[src/rtl/seq_divider32_pkg.sv]
// Shared types and constants for the sequential restoring divider.
package div_pkg;

   localparam int DIV_WIDTH = 32;

   // Every quotient bit is set when the divisor is zero.
   localparam logic DIV_ZERO_FILL = 1'b1;

   typedef enum logic [1:0] {
      IDLE  = 2'd0,
      CALC  = 2'd1,
      FIXUP = 2'd2
   } div_state_t;

endpackage

[src/rtl/seq_divider32_if.sv]
// Request/result bundle between the EX-stage controller (master) and the divider (slave).
interface seq_divider32_if #(
   parameter int WIDTH = div_pkg::DIV_WIDTH
) ();

   logic             start;
   logic             is_signed;
   logic [WIDTH-1:0] dividend;
   logic [WIDTH-1:0] divisor;
   logic             busy;
   logic             done;
   logic [WIDTH-1:0] quotient;
   logic [WIDTH-1:0] remainder;
   logic             div_zero;

   modport master (
      output start, is_signed, dividend, divisor,
      input  busy, done, quotient, remainder, div_zero
   );

   modport slave (
      input  start, is_signed, dividend, divisor,
      output busy, done, quotient, remainder, div_zero
   );

endinterface

[src/rtl/seq_divider32_sub_trial.sv]
// Trial subtraction for one restoring-division step; borrow_out=1 means a < b.
module sub_trial
   import div_pkg::*;
#(
   parameter int WIDTH = DIV_WIDTH
) (
   input  logic [WIDTH-1:0] a,
   input  logic [WIDTH-1:0] b,
   output logic [WIDTH-1:0] diff,
   output logic             borrow_out
);

   assign {borrow_out, diff} = {1'b0, a} - {1'b0, b};

endmodule

[src/rtl/seq_divider32.sv]
// Multi-cycle restoring divider, one quotient bit per clock.
// Signed operation (truncate toward zero) is compiled in only with DIV_SIGNED_EN defined.
//
// state | meaning
// IDLE  | waiting for start; results held
// CALC  | one shift/subtract per edge; a zero divisor finishes after a single edge
// FIXUP | applies quotient/remainder signs after a signed op
module seq_divider32
   import div_pkg::*;
#(
   parameter int WIDTH = DIV_WIDTH
) (
   input  logic            clk,
   input  logic            rst_n,
   seq_divider32_if.slave  bus
);

   localparam int CW = $clog2(WIDTH) + 1;

   div_state_t       state;
   div_state_t       state_nx;
   logic [CW-1:0]    count;
   logic [WIDTH-1:0] quo;
   logic [WIDTH-1:0] rem;
   logic [WIDTH-1:0] dsr;
   logic             zero_op;
   logic             done_q;
   logic             div_zero_q;
   logic             busy_c;
   logic             finish_c;
   logic             fix_req;
   logic             last_iter;

   logic [WIDTH-1:0] rem_sh;
   logic [WIDTH-1:0] quo_sh;
   logic [WIDTH-1:0] trial;
   logic             borrow;

`ifdef DIV_SIGNED_EN
   logic             signed_op;
   logic             neg_q;
   logic             neg_r;
   assign fix_req = signed_op;
`else
   logic             unused_is_signed;
   assign unused_is_signed = bus.is_signed;
   assign fix_req = 1'b0;
`endif

   assign last_iter = (count == CW'(WIDTH - 1));
   assign rem_sh    = {rem[WIDTH-2:0], quo[WIDTH-1]};
   assign quo_sh    = {quo[WIDTH-2:0], 1'b0};

   sub_trial #(.WIDTH(WIDTH)) u_sub_trial (
      .a          (rem_sh),
      .b          (dsr),
      .diff       (trial),
      .borrow_out (borrow)
   );

   always_ff @(posedge clk or negedge rst_n) begin
      if (!rst_n) state <= IDLE;
      else        state <= state_nx;
   end

   always_comb begin
      state_nx = state;
      case (state)
         IDLE:    if (bus.start) state_nx = CALC;
         CALC: begin
            if (zero_op)        state_nx = IDLE;
            else if (last_iter) state_nx = fix_req ? FIXUP : IDLE;
         end
         FIXUP:   state_nx = IDLE;
         default: state_nx = IDLE;
      endcase
   end

   always_comb begin
      busy_c   = (state != IDLE);
      finish_c = 1'b0;
      case (state)
         CALC:    finish_c = zero_op || (last_iter && !fix_req);
         FIXUP:   finish_c = 1'b1;
         default: finish_c = 1'b0;
      endcase
   end

   always_ff @(posedge clk or negedge rst_n) begin
      if (!rst_n) begin
         count      <= '0;
         quo        <= '0;
         rem        <= '0;
         dsr        <= '0;
         zero_op    <= 1'b0;
         done_q     <= 1'b0;
         div_zero_q <= 1'b0;
`ifdef DIV_SIGNED_EN
         signed_op  <= 1'b0;
         neg_q      <= 1'b0;
         neg_r      <= 1'b0;
`endif
      end else begin
         done_q <= finish_c;
         case (state)
            IDLE: begin
               if (bus.start) begin
                  count      <= '0;
                  rem        <= '0;
                  div_zero_q <= 1'b0;
                  zero_op    <= (bus.divisor == '0);
`ifdef DIV_SIGNED_EN
                  // Zero divisor keeps the raw dividend so it lands in the remainder untouched.
                  if (bus.is_signed && (bus.divisor != '0)) begin
                     quo       <= bus.dividend[WIDTH-1] ? -bus.dividend : bus.dividend;
                     dsr       <= bus.divisor[WIDTH-1]  ? -bus.divisor  : bus.divisor;
                     signed_op <= 1'b1;
                     neg_q     <= bus.dividend[WIDTH-1] ^ bus.divisor[WIDTH-1];
                     neg_r     <= bus.dividend[WIDTH-1];
                  end else begin
                     quo       <= bus.dividend;
                     dsr       <= bus.divisor;
                     signed_op <= 1'b0;
                     neg_q     <= 1'b0;
                     neg_r     <= 1'b0;
                  end
`else
                  quo <= bus.dividend;
                  dsr <= bus.divisor;
`endif
               end
            end
            CALC: begin
               if (zero_op) begin
                  quo        <= {WIDTH{DIV_ZERO_FILL}};
                  rem        <= quo;
                  div_zero_q <= 1'b1;
               end else begin
                  quo   <= {quo_sh[WIDTH-1:1], ~borrow};
                  rem   <= borrow ? rem_sh : trial;
                  count <= count + CW'(1);
               end
            end
            FIXUP: begin
`ifdef DIV_SIGNED_EN
               if (neg_q) quo <= -quo;
               if (neg_r) rem <= -rem;
`endif
            end
            default: ;
         endcase
      end
   end

   assign bus.busy      = busy_c;
   assign bus.done      = done_q;
   assign bus.quotient  = quo;
   assign bus.remainder = rem;
   assign bus.div_zero  = div_zero_q;

endmodule
[src/flat_wrapper.sv]
// flat-port wrapper written by rule: the top's interface ports become plain ports
module seq_divider32_flat import div_pkg::*;
#(
   parameter int WIDTH = DIV_WIDTH
)
  (clk, rst_n, bus_start, bus_is_signed, bus_dividend, bus_divisor, bus_busy, bus_done, bus_quotient, bus_remainder, bus_div_zero);
  seq_divider32_if #(.WIDTH(WIDTH)) bus_i ();
  input  logic clk;
  input  logic rst_n;
  input wire logic [$bits(bus_i.start)-1:0] bus_start;
  input wire logic [$bits(bus_i.is_signed)-1:0] bus_is_signed;
  input wire logic [$bits(bus_i.dividend)-1:0] bus_dividend;
  input wire logic [$bits(bus_i.divisor)-1:0] bus_divisor;
  output wire logic [$bits(bus_i.busy)-1:0] bus_busy;
  output wire logic [$bits(bus_i.done)-1:0] bus_done;
  output wire logic [$bits(bus_i.quotient)-1:0] bus_quotient;
  output wire logic [$bits(bus_i.remainder)-1:0] bus_remainder;
  output wire logic [$bits(bus_i.div_zero)-1:0] bus_div_zero;
  assign bus_i.start = bus_start;
  assign bus_i.is_signed = bus_is_signed;
  assign bus_i.dividend = bus_dividend;
  assign bus_i.divisor = bus_divisor;
  assign bus_busy = bus_i.busy;
  assign bus_done = bus_i.done;
  assign bus_quotient = bus_i.quotient;
  assign bus_remainder = bus_i.remainder;
  assign bus_div_zero = bus_i.div_zero;
  seq_divider32 #(.WIDTH(WIDTH)) u_core (.clk(clk), .rst_n(rst_n), .bus(bus_i));
endmodule
[config.mk]
export PLATFORM = asap7
export DESIGN_NAME = seq_divider32_flat
export DESIGN_NICKNAME = d
export VERILOG_FILES = /design/src/rtl/seq_divider32_pkg.sv /design/src/rtl/seq_divider32_if.sv /design/src/rtl/seq_divider32_sub_trial.sv /design/src/rtl/seq_divider32.sv /design/src/flat_wrapper.sv
export SDC_FILE = /design/constraint.sdc
export NUM_CORES = 1
export LEC_CHECK = 0
export BUFFER_PORTS_ARGS = -buffer_cell BUFx2_ASAP7_75t_R
export CAP_MARGIN = 25
export CORE_UTILIZATION = 63
export CORNER = BC
export CTS_CLUSTER_DIAMETER = 40
export DETAILED_ROUTE_END_ITERATION = 12
export PLACE_DENSITY = 0.93
export SYNTH_ARGS = -nofsm -noshare
export SYNTH_HDL_FRONTEND = slang
export SYNTH_SLANG_ARGS = --single-unit
[constraint.sdc]
# times in ps, capacitances in fF
create_clock -name clk -period 940 [get_ports clk]
set_input_delay 47 -clock clk [delete_from_list [all_inputs] [get_ports clk]]
set_output_delay 47 -clock clk [all_outputs]
set_load 1 [all_outputs]
; Word-level counts from Yosys, hierarchy flattened
; Cells that the tools add are included.
[op_classes]
add_sub_neg = 2
eq_ne = 7
muxes = 18
bitwise_logic = 1
reduce_logical = 10
[ops]
columns = operator, n
row1 = two-way mux 32 bit, 5
row2 = one-hot mux 32 bit (2 select lines), 2
row3 = subtractor 32 x 32 -> 33 bit, 1
row4 = logical NOT 32 bit, 1
row5 = two-way mux 6 bit, 2
row6 = one-hot mux 6 bit (2 select lines), 1
row7 = adder 6 x 1 -> 6 bit (second input constant), 1
row8 = == test 6 x 5 -> 1 bit (second input constant), 1
row9 = two-way mux 2 bit, 3
row10 = AND reduction 2 bit, 3
row11 = AND reduction 3 bit, 2
row12 = != test 2 bit (second input constant), 2
row13 = one-hot mux 1 bit (2 select lines), 2
row14 = one-hot mux 2 bit (2 select lines), 1
row15 = nonzero test 2 bit, 2
row16 = != test 3 x 1 -> 1 bit (second input constant), 1
row17 = == test 2 x 1 -> 1 bit (second input constant), 1
row18 = == test 2 bit (second input constant), 1
row19 = logical NOT 2 bit, 1
row20 = two-way mux 1 bit, 2
row21 = != test 2 x 1 -> 1 bit (second input constant), 1
row22 = logical OR 1 bit, 1
row23 = inverter 1 bit, 1
[totals]
regBits = 107
inputBits = 68
output_inout_bits = 67
elab_cells = 46

; Longest topological paths before layout
; Gate-level depths: netlist of run 1.
[depth]
depth_word = 4
ltp_mapped = 14
depth_no_buf = 13

; Cells and area by module
; A second synthesis of run 1 with hierarchy kept.
[unflattened]
hier_cells = 1015
area_unflattened_um2 = 124.674
[by_module_without_submodules]
columns = mod, instances, cells_each, area_per_inst_um2, seq_area_each_um2
row1 = seq_divider32, 1, 661, 86.474, 40.182
row2 = sub_trial, 1, 354, 38.200, 0.000

; Worst setup path before layout of run 1
; No wires, ideal clock.
[synth_path]
path_type = flip-flop to flip-flop
start = reg u_core.dsr[0]
end = reg u_core.rem[19], in the netlist u_core.bus.remainder[19]
setup_time_ps = 14.8
arrival_ps = 291.5
required_time_ps = 925.2
slack_ps = 633.8
stages_incl_launch_ff = 15
path_buffers = 1
synth_period_minus_slack_ps = 306.2
cell_sequence = DFFASRHQNx1 -> INVx1 -> AND2x2 -> FAx1 -> INVx1 -> MAJx2 -> AO211x2 -> AO21x1 -> AO21x1 -> AND2x4 -> OAI21x1 -> BUFx6f -> AND3x2 -> XNOR2x1 -> AO222x2
[synth_via]
elab_chain_len = 4
[synth_rtl]
columns = item, line
row1 = start: declaration, seq_divider32.sv:25  ; logic [WIDTH-1:0] dsr;
row2 = start signal: assignment, seq_divider32.sv:129  ; dsr <= bus.divisor;
row3 = subtractor 32 x 32 -> 33 bit, seq_divider32_sub_trial.sv:13  ; assign {borrow_out, diff} = {1'b0, a} - {1'b0, b};
row4 = two-way mux 32 bit, seq_divider32.sv:140  ; rem <= borrow ? rem_sh : trial;
row5 = two-way mux 32 bit, seq_divider32.sv:134  ; if (zero_op) begin
row6 = one-hot mux 32 bit (2 select lines), seq_divider32.sv:105  ; case (state)
row7 = end signal: assignment, seq_divider32.sv:136  ; rem <= quo;
row8 = end signal: assignment, seq_divider32.sv:140
row9 = end: declaration, seq_divider32.sv:24  ; logic [WIDTH-1:0] rem;
; Every way passes these cells.
; A chain may end at the register's enable or synchronous reset.

; Worst setup path after layout of run 1
[layout_path]
start = reg u_core.dsr[0]
end = reg u_core.rem[6], in the netlist u_core.bus.remainder[6]
; The elaborated chain is that of the path after synthesis.

==> results of run 1 <==
cell usage after synthesis (2+ instances only):
| master | count | share of area, % |
|---|---|---|
| AND2x2 | 55 | 4.0 |
| AND2x4 | 15 | 1.8 |
| AND3x1 | 50 | 3.7 |
| AND4x1 | 5 | 0.43 |
| AO211x2 | 2 | 0.39 |
| AO21x1 | 82 | 6.0 |
| AO221x1 | 9 | 1.1 |
| AO222x2 | 19 | 2.8 |
| AO22x1 | 8 | 0.88 |
| AO31x2 | 10 | 2.0 |
| AO32x1 | 17 | 1.7 |
| AOI211x1 | 2 | 0.29 |
| AOI21x1 | 41 | 4.0 |
| BUFx2 | 42 | 2.6 |
| BUFx6f | 4 | 0.49 |
| DFFASRHQNx1 | 106 | 34 |
| INVx1 | 80 | 2.9 |
| INVx2 | 14 | 0.69 |
| INVx3 | 5 | 0.31 |
| MAJx2 | 9 | 0.99 |
| NAND2x1 | 70 | 5.1 |
| NAND3x1 | 5 | 0.67 |
| NOR2x1 | 10 | 0.74 |
| OA211x2 | 48 | 4.7 |
| OA21x2 | 14 | 1.2 |
| OA222x2 | 6 | 0.88 |
| OA31x2 | 3 | 0.55 |
| OAI21x1 | 9 | 0.88 |
| OR2x2 | 11 | 0.81 |
| OR3x1 | 12 | 0.88 |
| OR4x1 | 8 | 0.69 |
| OR5x1 | 7 | 0.69 |
| XNOR2x1 | 23 | 3.4 |
| XNOR2x2 | 47 | 6.3 |
| XOR2x2 | 4 | 0.54 |
worst paths after layout:
path	startpoint	endpoint	slack (ps)	depth (start not counted)
max	u_core.dsr[0]	u_core.bus.remainder[6]	530	14
min	bus_divisor[31]	u_core.dsr[31]	7	2
max reg2reg	u_core.dsr[0]	u_core.bus.remainder[6]	530	14
min reg2reg	u_core.count[5]	u_core.count[5]	40	1
max in group asynchronous	rst_n	u_core.dsr[16]	809	3
min in group asynchronous	rst_n	u_core.bus.quotient[1]	11	1
through the flow:
step	area (um2)	utilization [%]	power [mW]	hold slack [ps]
4_1_cts	135	72.9	1.83	5.60
3_5_place_dp	133	71.8	1.73	38.5
2_1_floorplan	124	-	1.58	30.1
6_report	135	73.0	1.84	6.83
3_3_place_gp	133	71.8	1.72	38.2
5_1_grt	135	73.0	1.90	3.98
critical path, stage by stage (launching register included):
cell and delay (ps):
DFFASRHQNx1 49, INVx1 13, AND2x2 19, FAx1 22, INVx1 12, MAJx2 25, AO211x2 19, AO21x1 19
AO21x1 22, AND2x4 18, OAI21x1 51, BUFx3 46, AND3x1 32, XNOR2x1 17, AO222x2 20
layout by cell type (no fill, tap or decap), types with 5 or more instances in the layout:
cell	n
BUFx2	133
DFFASRHQNx1	106
TIEHIx1	106
AO21x1	82
INVx1	80
NAND2x1	70
AND2x2	55
AND3x1	50
OA211x2	48
XNOR2x2	47
AOI21x1	41
XNOR2x1	23
AO222x2	19
AO32x1	17
AND2x4	15
INVx2	14
OA21x2	14
OR3x1	12
OR2x2	11
AO31x2	10
NOR2x1	10
MAJx2	9
AO221x1	9
OAI21x1	9
BUFx4	9
AO22x1	8
OR4x1	8
OR5x1	7
INVx3	6
OA222x2	6
AND4x1	5
NAND3x1	5
final cells by class:
class                   instances  area, um2
fillers                       926       49.9
repair buffers                139       10.5
clock inverters                 6      0.773
tie cells                     106       4.64
flip-flops and latches        106       40.2
clock buffers                  10       1.15
multi-input cells             608       70.4
inverters                      99       4.68
well taps                     100       2.92
flip-flops by register name, indices dropped and copies added, names as in the netlist:
register,count
u_core.bus.quotient,32
u_core.bus.remainder,32
u_core.count,6
u_core.state,1
u_core.bus.div_zero,1
u_core.zero_op,1
u_core.bus.done,1
u_core.dsr,32
power breakdown:
group          internal [mW]  switching [mW]
clock network         0.0351          0.0641
registers              0.301           0.123
logic                  0.738           0.579
total                   1.07           0.766
logic make-up after synthesis:
| group | synth area share, % |
|---|---|
| buffers and inverters | 7.07 |
| adder cells (fa/ha/maj) | 1.16 |
| XOR/XNOR | 10.3 |
| AND/OR/NAND/NOR | 19.9 |
| AO/OA/AOI/OAI | 27.8 |
| flip-flops | 33.8 |
| other | 0.0368 |
per-layer routing:
layer  track usage (%)  share of wire, %
M7                   0                 0
M6                   0                 0
M5                3.22               3.3
M4                3.10                14
M3                27.9                51
M2                30.5                31
==> flow_metrics.env, run 1 <==
export IMPL_wl_m3_um=1380
export IMPL_hold_path_class="in2reg"
export IMPL_power_per_cell_area_mw_per_mm2=13600
export IMPL_overflow=0
export IMPL_ant_nets=0
export IMPL_worstSkewPairLatency_ps=52
export IMPL_core_um2=185
export IMPL_ys_types=44
export IMPL_routed_via_density=7.90
export IMPL_routed_wirelength_um=2700
export IMPL_cts_path_max_buffers=2
export IMPL_max_vdd_ir_drop_uv=3730
export IMPL_m4WireLength_um=390
export IMPL_path_class="reg2reg"
export IMPL_diodes=0
export IMPL_dieArea_um2=248
export IMPL_ys_seq_area_share_pct=33.8
export IMPL_cts_resized_gates=0
export IMPL_syn_avg_cell_area_um2=0.138
export IMPL_drv_cap=0
export IMPL_dr_pass1_iters=4
export IMPL_routedWlPerCell_um=2.30
export IMPL_ys_flop_type="DFFASRHQNx1"
export IMPL_synth_seq_cells=106
export IMPL_cts_buffers=9
export IMPL_synth_area_um2=119
export IMPL_hold_viol_final=0
export IMPL_dp_cells=1157
export IMPL_drive_gt1_share_pct=39.2
export IMPL_cts_tree="done"
export IMPL_num_vias=9280
export IMPL_final_instance_count_excl_fill=1174
export IMPL_async_flop_share_pct=100
export IMPL_status="completed"
export IMPL_post_cts_setup_buffer_count=0
export IMPL_setup_viol_count_final=0
export IMPL_postCtsHoldBufs=0
export IMPL_max_freq_mhz=2440
export IMPL_fin_setup_tns_ps=0
export IMPL_chipHeight_um=15.7
export IMPL_grt_pass1_vias=8481
export IMPL_tightest_slew_ps=213
export IMPL_io_buffers=133
export IMPL_pre_cts_ws_ps=536
export IMPL_period_share_pct=43.6
export IMPL_finalWorstSetupSlack_ps=530
export IMPL_finalCriticalPeriod_ps=410
export IMPL_gp_congestion=0.581
export IMPL_clk_pin_slew_ps=24
export IMPL_crit_path_max_fanout=24
export IMPL_root_buffer="BUFx4"
export IMPL_grt_pass1_wl_um=4270
export IMPL_chipWidth_um=15.7
export IMPL_rsz0062_at_grt="false"
export IMPL_yosysWarningCount=1
export IMPL_wl_m2_um=842
export IMPL_grt_max_degree=91
export IMPL_fin_skew_ps=4.04
export IMPL_slew_headroom_pct=33.3
export IMPL_cts_num_sinks=106
export IMPL_hpwl_um=1980
export IMPL_initial_utilization_pct=64.3
export IMPL_drtIter0Drc=291
export IMPL_end_kind="flip-flop"
export IMPL_ios=135
export IMPL_post_synth_inst_count=861
export IMPL_leakage_nw=74.8
export IMPL_drc=0
export IMPL_critPathLaunchType="flip-flop"
export IMPL_rows=50
export IMPL_h_tree_depth=3
export IMPL_grt_use_total_pct=13.3
export IMPL_cp_required_ps=980
export IMPL_areaGrowthSynthToFinish_pct=13.6
export IMPL_maxSlewViolCount=0
export IMPL_fin_nets=1138
export IMPL_arrival_ps=449
Note: power is estimated with default switching activity, not from simulation.
==> inputs of run 2 (changes only) <==
--- a/config.mk
+++ b/config.mk
@@ -7,11 +7,11 @@
 export LEC_CHECK = 0
 export BUFFER_PORTS_ARGS = -buffer_cell BUFx2_ASAP7_75t_R
 export CAP_MARGIN = 25
-export CORE_UTILIZATION = 63
+export CORE_UTILIZATION = 53
 export CORNER = BC
 export CTS_CLUSTER_DIAMETER = 40
 export DETAILED_ROUTE_END_ITERATION = 12
-export PLACE_DENSITY = 0.93
+export PLACE_DENSITY = 0.84
 export SYNTH_ARGS = -nofsm -noshare
 export SYNTH_HDL_FRONTEND = slang
 export SYNTH_SLANG_ARGS = --single-unit
==> constraint.sdc (replaced) <==
# times in ps, capacitances in fF
create_clock -name clk -period 350 [get_ports clk]
set_input_delay 17.5 -clock clk [delete_from_list [all_inputs] [get_ports clk]]
set_output_delay 17.5 -clock clk [all_outputs]
set_load 1 [all_outputs]
==> run 2 against run 1 <==
  * Clock skew increased by 1.9 ps
  * First-iteration DRC count is 3.8% lower
  * Final area increased by 5.8%
  * Largest power group unchanged
  * Combinational power grew to 2.7 times the previous value
  * Hold slack worse by 5.0 ps
  * Sequential power rose to 2.7 times the previous value
  * Setup slack lost 520 ps
  * Register-to-register slack got worse by 520 ps
  * Sequential share of layout area is 1.6 points lower
==> flow_metrics.env, run 2 (synthesized netlist as in run 1, its figures left out) <==
export IMPL_root_buffer="BUFx4"
export IMPL_max_freq_mhz=2960
export IMPL_cp_num_buf_inv=3
export IMPL_status="completed"
export IMPL_gp_congestion=0.596
export IMPL_cts_tree="done"
export IMPL_cp_slowest_stage_delay_ps=48
export IMPL_hold_viol_final=0
export IMPL_hpwl_um=2100
export IMPL_cts_path_max_buffers=2
export IMPL_worstSkewPairLatency_ps=53
export IMPL_hp_start="bus_divisor[19]"
export IMPL_fin_skew_ps=5.95
export IMPL_areaGrowthSynthToFinish_pct=20.2
export IMPL_path_class="reg2reg"
export IMPL_hold_path_class="in2reg"
export IMPL_fin_nets=1243
export IMPL_dr_pass1_iters=4
export IMPL_rsz0062_at_grt="false"
export IMPL_overflow=0
export IMPL_chipHeight_um=17.0
export IMPL_h_tree_depth=3
export IMPL_grt_max_degree=72
export IMPL_p_total_mw=4.99
export IMPL_ios=135
export IMPL_post_cts_setup_buffer_count=0
export IMPL_cts_buffers=9
export IMPL_fin_setup_tns_ps=0
export IMPL_power_per_cell_area_mw_per_mm2=34900
export IMPL_dp_cells=1177
export IMPL_leakage_nw=79.8
export IMPL_crit_path_max_fanout=26
export IMPL_end_kind="flip-flop"
export IMPL_initial_utilization_pct=53.6
export IMPL_tightest_slew_ps=202
export IMPL_chipWidth_um=17.0
export IMPL_multi_input_area_um2=70.4
export IMPL_routed_wirelength_um=2900
export IMPL_final_instance_count_excl_fill=1288
export IMPL_slew_headroom_pct=37.0
export IMPL_cp_required_ps=390
export IMPL_diodes=0
export IMPL_rows=55
export IMPL_final_cell_mix="229 x BUFx2, 106 x DFFASRHQNx1, 106 x TIEHIx1"
export IMPL_regArea_um2=40.2
export IMPL_core_um2=222
export IMPL_grt_pass1_wl_um=4560
export IMPL_final_common_cell="BUFx2"
export IMPL_ant_nets=0
export IMPL_grt_pass1_vias=9014
export IMPL_clk_pin_slew_ps=23
export IMPL_max_vdd_ir_drop_uv=11500
export IMPL_critPathLaunchType="flip-flop"
export IMPL_final_cell_area_um2=143
export IMPL_pre_cts_ws_ps=19.7
export IMPL_finalWorstSetupSlack_ps=12.5
export IMPL_num_vias=9849
export IMPL_finalCriticalPeriod_ps=337
export IMPL_io_buffers=133
export IMPL_critPathTopFamily="compound AO/OA/AOI/OAI gates"
export IMPL_dieArea_um2=288
export IMPL_period_share_pct=96.4
export IMPL_grt_use_total_pct=12.3
export IMPL_routedWlPerCell_um=2.25
export IMPL_routed_via_density=7.65
export IMPL_drc=0
export IMPL_cp_startpoint="u_core.dsr[0]"
export IMPL_cp_cell_sequence="INVx1 -> AND2x2 -> FAx1 -> INVx1 -> MAJx2 -> AO211x2 -> AO21x1 -> AO21x1 -> AND2x4 -> OAI21x1 -> BUFx6f -> AND3x1 -> XNOR2x1 -> AO222x2"
export IMPL_maxSlewViolCount=0
export IMPL_fill_cells=1134
export IMPL_setup_viol_count_final=0
export IMPL_drv_cap=0
export IMPL_drive_gt1_share_pct=44.6
export IMPL_arrival_ps=378
export IMPL_cp_slowest_cell="DFFASRHQNx1"
export IMPL_placed_cell_area_um2=134
export IMPL_drtIter0Drc=280
export IMPL_cts_num_sinks=106
export IMPL_r2r_start="u_core.dsr[0]"
## run 2: worst register-to-register path, delay by kind of cell, from the launching register on
kind / cells / stage delay [ps]
simple gates: 3 / 75
fa+ha+maj: 2 / 47
flops: 1 / 48
buf+inv: 3 / 47
compound gates: 5 / 92
xor+xnor: 1 / 17
## run 2: routing by layer
| metal | up-vias | wire (um) | track usage (%) |
|---|---|---|---|
| M7 | - | 0 | 0 |
| M6 | 0 | 0 | 0 |
| M5 | 0 | 91 | 2.79 |
| M4 | 94 | 388 | 2.58 |
| M3 | 867 | 1460 | 25.7 |
| M2 | 5363 | 962 | 29.0 |
| M1 | 3525 | - | - |
## run 2: cell type report
class | count | area share (%)
multi-input cells | 608 | 49.2
flip-flops and latches | 106 | 28.1
repair buffers | 244 | 12.7
inverters | 99 | 3.27
tie cells | 106 | 3.24
well taps | 110 | 2.24
clock buffers | 12 | 1.05
clock inverters | 3 | 0.183
## run 2: where the power goes
group	switching, mW	internal, mW
sequential	0.320	0.810
combinational	1.58	2.01
clock	0.159	0.113
## run 2: through the flow
stage	hold slack, ps	util, %
floorplan	0.597	-
global placement	33.5	60.5
detailed placement	33.8	60.5
CTS	0.273	64.4
global route	0.0676	64.4
finish	1.85	64.4
## run 2: final timing paths
check	endpoint	slack, ps	depth (start not counted)
max	u_core.bus.remainder[6]	13	14
min	u_core.dsr[19]	2	4
max reg2reg	u_core.bus.remainder[6]	13	14
min reg2reg	u_core.count[5]	39	1
max in group asynchronous	u_core.bus.remainder[8]	271	5
min in group asynchronous	u_core.bus.remainder[26]	7	4
## run 2: timing repair
| item | in CTS | in global routing |
|---|---|---|
| hold endpoints to repair | 98 | 2 |
| gates resized for setup | 0 | 0 |
| hold buffers | 94 | 2 |
==> inputs of run 3 (changes only) <==
--- a/config.mk
+++ b/config.mk
@@ -7,11 +7,11 @@
 export LEC_CHECK = 0
 export BUFFER_PORTS_ARGS = -buffer_cell BUFx2_ASAP7_75t_R
 export CAP_MARGIN = 25
-export CORE_UTILIZATION = 53
+export CORE_UTILIZATION = 59
 export CORNER = BC
 export CTS_CLUSTER_DIAMETER = 40
 export DETAILED_ROUTE_END_ITERATION = 12
-export PLACE_DENSITY = 0.84
+export PLACE_DENSITY = 0.88
 export SYNTH_ARGS = -nofsm -noshare
 export SYNTH_HDL_FRONTEND = slang
 export SYNTH_SLANG_ARGS = --single-unit
==> constraint.sdc (replaced) <==
# times in ps, capacitances in fF
create_clock -name clk -period 356 [get_ports clk]
set_input_delay 17.8 -clock clk [delete_from_list [all_inputs] [get_ports clk]]
set_output_delay 17.8 -clock clk [all_outputs]
set_load 1 [all_outputs]
==> run 3 against run 2 <==
  * Power down 1.8%
  * Via count is essentially flat
  * Wire length is 2.1% lower
==> flow_metrics.env, run 3 (synthesized netlist as in run 1, its figures left out) <==
export IMPL_setup_viol_count_final=0
export IMPL_drive_gt1_share_pct=44.3
export IMPL_chipWidth_um=16.2
export IMPL_fin_skew_ps=5.01
export IMPL_end_kind="flip-flop"
export IMPL_pre_cts_ws_ps=26.0
export IMPL_leakage_nw=79.5
export IMPL_fin_setup_tns_ps=0
export IMPL_areaGrowthSynthToFinish_pct=19.7
export IMPL_hold_viol_final=0
export IMPL_rows=52
export IMPL_cts_num_sinks=106
export IMPL_crit_path_max_fanout=13
export IMPL_dr_pass1_iters=4
export IMPL_critPathLaunchType="flip-flop"
export IMPL_wl_m2_um=911
export IMPL_period_share_pct=94.6
export IMPL_grt_pass1_vias=8796
export IMPL_cts_resized_gates=0
export IMPL_maxSlewViolCount=0
export IMPL_dieArea_um2=263
export IMPL_hold_path_class="in2reg"
export IMPL_cp_slowest_cell="DFFASRHQNx1"
export IMPL_ant_nets=0
export IMPL_cts_path_max_buffers=2
export IMPL_top_layer="M5"
export IMPL_cp_slowest_stage_delay_ps=49
export IMPL_routed_wirelength_um=2840
export IMPL_drtIter0Drc=259
export IMPL_finalWorstSetupSlack_ps=19.1
export IMPL_overflow=0
export IMPL_chipHeight_um=16.2
export IMPL_final_cell_area_um2=142
export IMPL_post_cts_setup_buffer_count=0
export IMPL_io_buffers=133
export IMPL_root_buffer="BUFx4"
export IMPL_arrival_ps=374
export IMPL_cts_tree="done"
export IMPL_routed_via_density=7.72
export IMPL_max_freq_mhz=2970
export IMPL_routedWlPerCell_um=2.23
export IMPL_grt_use_total_pct=13.0
export IMPL_core_um2=199
export IMPL_clk_pin_slew_ps=26
export IMPL_tightest_slew_ps=148
export IMPL_num_vias=9855
export IMPL_status="completed"
export IMPL_power_per_cell_area_mw_per_mm2=34400
export IMPL_wl_m3_um=1420
export IMPL_m4WireLength_um=416
export IMPL_max_vdd_ir_drop_uv=9010
export IMPL_finalCriticalPeriod_ps=337
export IMPL_path_class="reg2reg"
export IMPL_gp_congestion=0.583
export IMPL_cp_required_ps=393
export IMPL_initial_utilization_pct=59.9
export IMPL_fin_nets=1237
export IMPL_hpwl_um=2010
export IMPL_grt_max_degree=92
export IMPL_cts_buffers=9
export IMPL_grt_pass1_wl_um=4430
export IMPL_final_common_cell="BUFx2"
export IMPL_rsz0062_at_grt="false"
export IMPL_drv_cap=0
export IMPL_ios=135
export IMPL_placed_cell_area_um2=134
export IMPL_h_tree_depth=3
export IMPL_cp_cell_sequence="INVx1 -> AND2x2 -> FAx1 -> INVx1 -> MAJx2 -> AO211x2 -> AO21x1 -> AO21x1 -> AND2x4 -> OAI21x1 -> BUFx3 -> AND3x2 -> XNOR2x1 -> AO222x2"
export IMPL_final_cell_mix="226 x BUFx2, 106 x DFFASRHQNx1, 106 x TIEHIx1"
export IMPL_worstSkewPairLatency_ps=52
export IMPL_drc=0
export IMPL_slew_headroom_pct=53.7
export IMPL_diodes=0
## run 3: changes by cell type in the layout (fill, tap and decap cells not counted), sizes merged
cell / previous run / this run
BUF: 256 / 250
INV: 102 / 103
## run 3: timing repair
item                                    4_1_cts  5_1_grt
hold buffers                                 92        0
hold endpoints to repair                    103        0
endpoints found under the setup margin        0        0
## run 3: metal layers
layer  up-vias  global-route usage, %
M4         108                   2.99
M6           0                      0
M3         908                   27.0
M2        5323                   29.7
M7           -                      0
M5           0                   3.69
M1        3516                      -
## run 3: final cells by class
cell class | instances | area, um2
inverter | 99 | 4.68
clock buffer | 12 | 1.40
multi-input combinational | 608 | 70.4
tie | 106 | 4.64
sequential | 106 | 40.2
tap | 104 | 3.03
timing repair buffer | 238 | 17.8
clock inverter | 4 | 0.379
fill | 953 | 56.2
## run 3: critical path: cells and delay by family, from the launching register on
kind | cells | cell delay (ps)
xor+xnor | 1 | 15
flops | 1 | 49
compound gates | 5 | 92
simple gates | 3 | 66
fa+ha+maj | 2 | 46
buf+inv | 3 | 50
## run 3: final timing paths
check,startpoint,to,slack (ps),depth (start not counted)
setup reg to reg,u_core.dsr[0],u_core.bus.remainder[19],19,14
hold reg to reg,u_core.count[5],u_core.count[5],39,1
min in group asynchronous,rst_n,u_core.bus.quotient[24],6,3
hold / removal,bus_divisor[31],u_core.dsr[31],3,4
max in group asynchronous,rst_n,u_core.bus.remainder[23],272,4
setup / recovery,u_core.dsr[0],u_core.bus.remainder[19],19,14
## run 3: power by group
part / internal, mW / switching, mW
Clock: 0.105 / 0.160
Sequential: 0.796 / 0.317
Combinational: 1.98 / 1.55
## run 3: per-stage QoR
step,util [%],total power [mW],instances,hold WS [ps]
final,71.7,4.90,1277,2.79
after global routing,71.7,5.04,1277,0.724
after CTS,71.7,4.88,1277,0.295
after detailed placement,67.4,4.59,1169,33.7
after global placement,67.4,4.56,1169,33.7
after floorplan,-,4.16,966,0.897
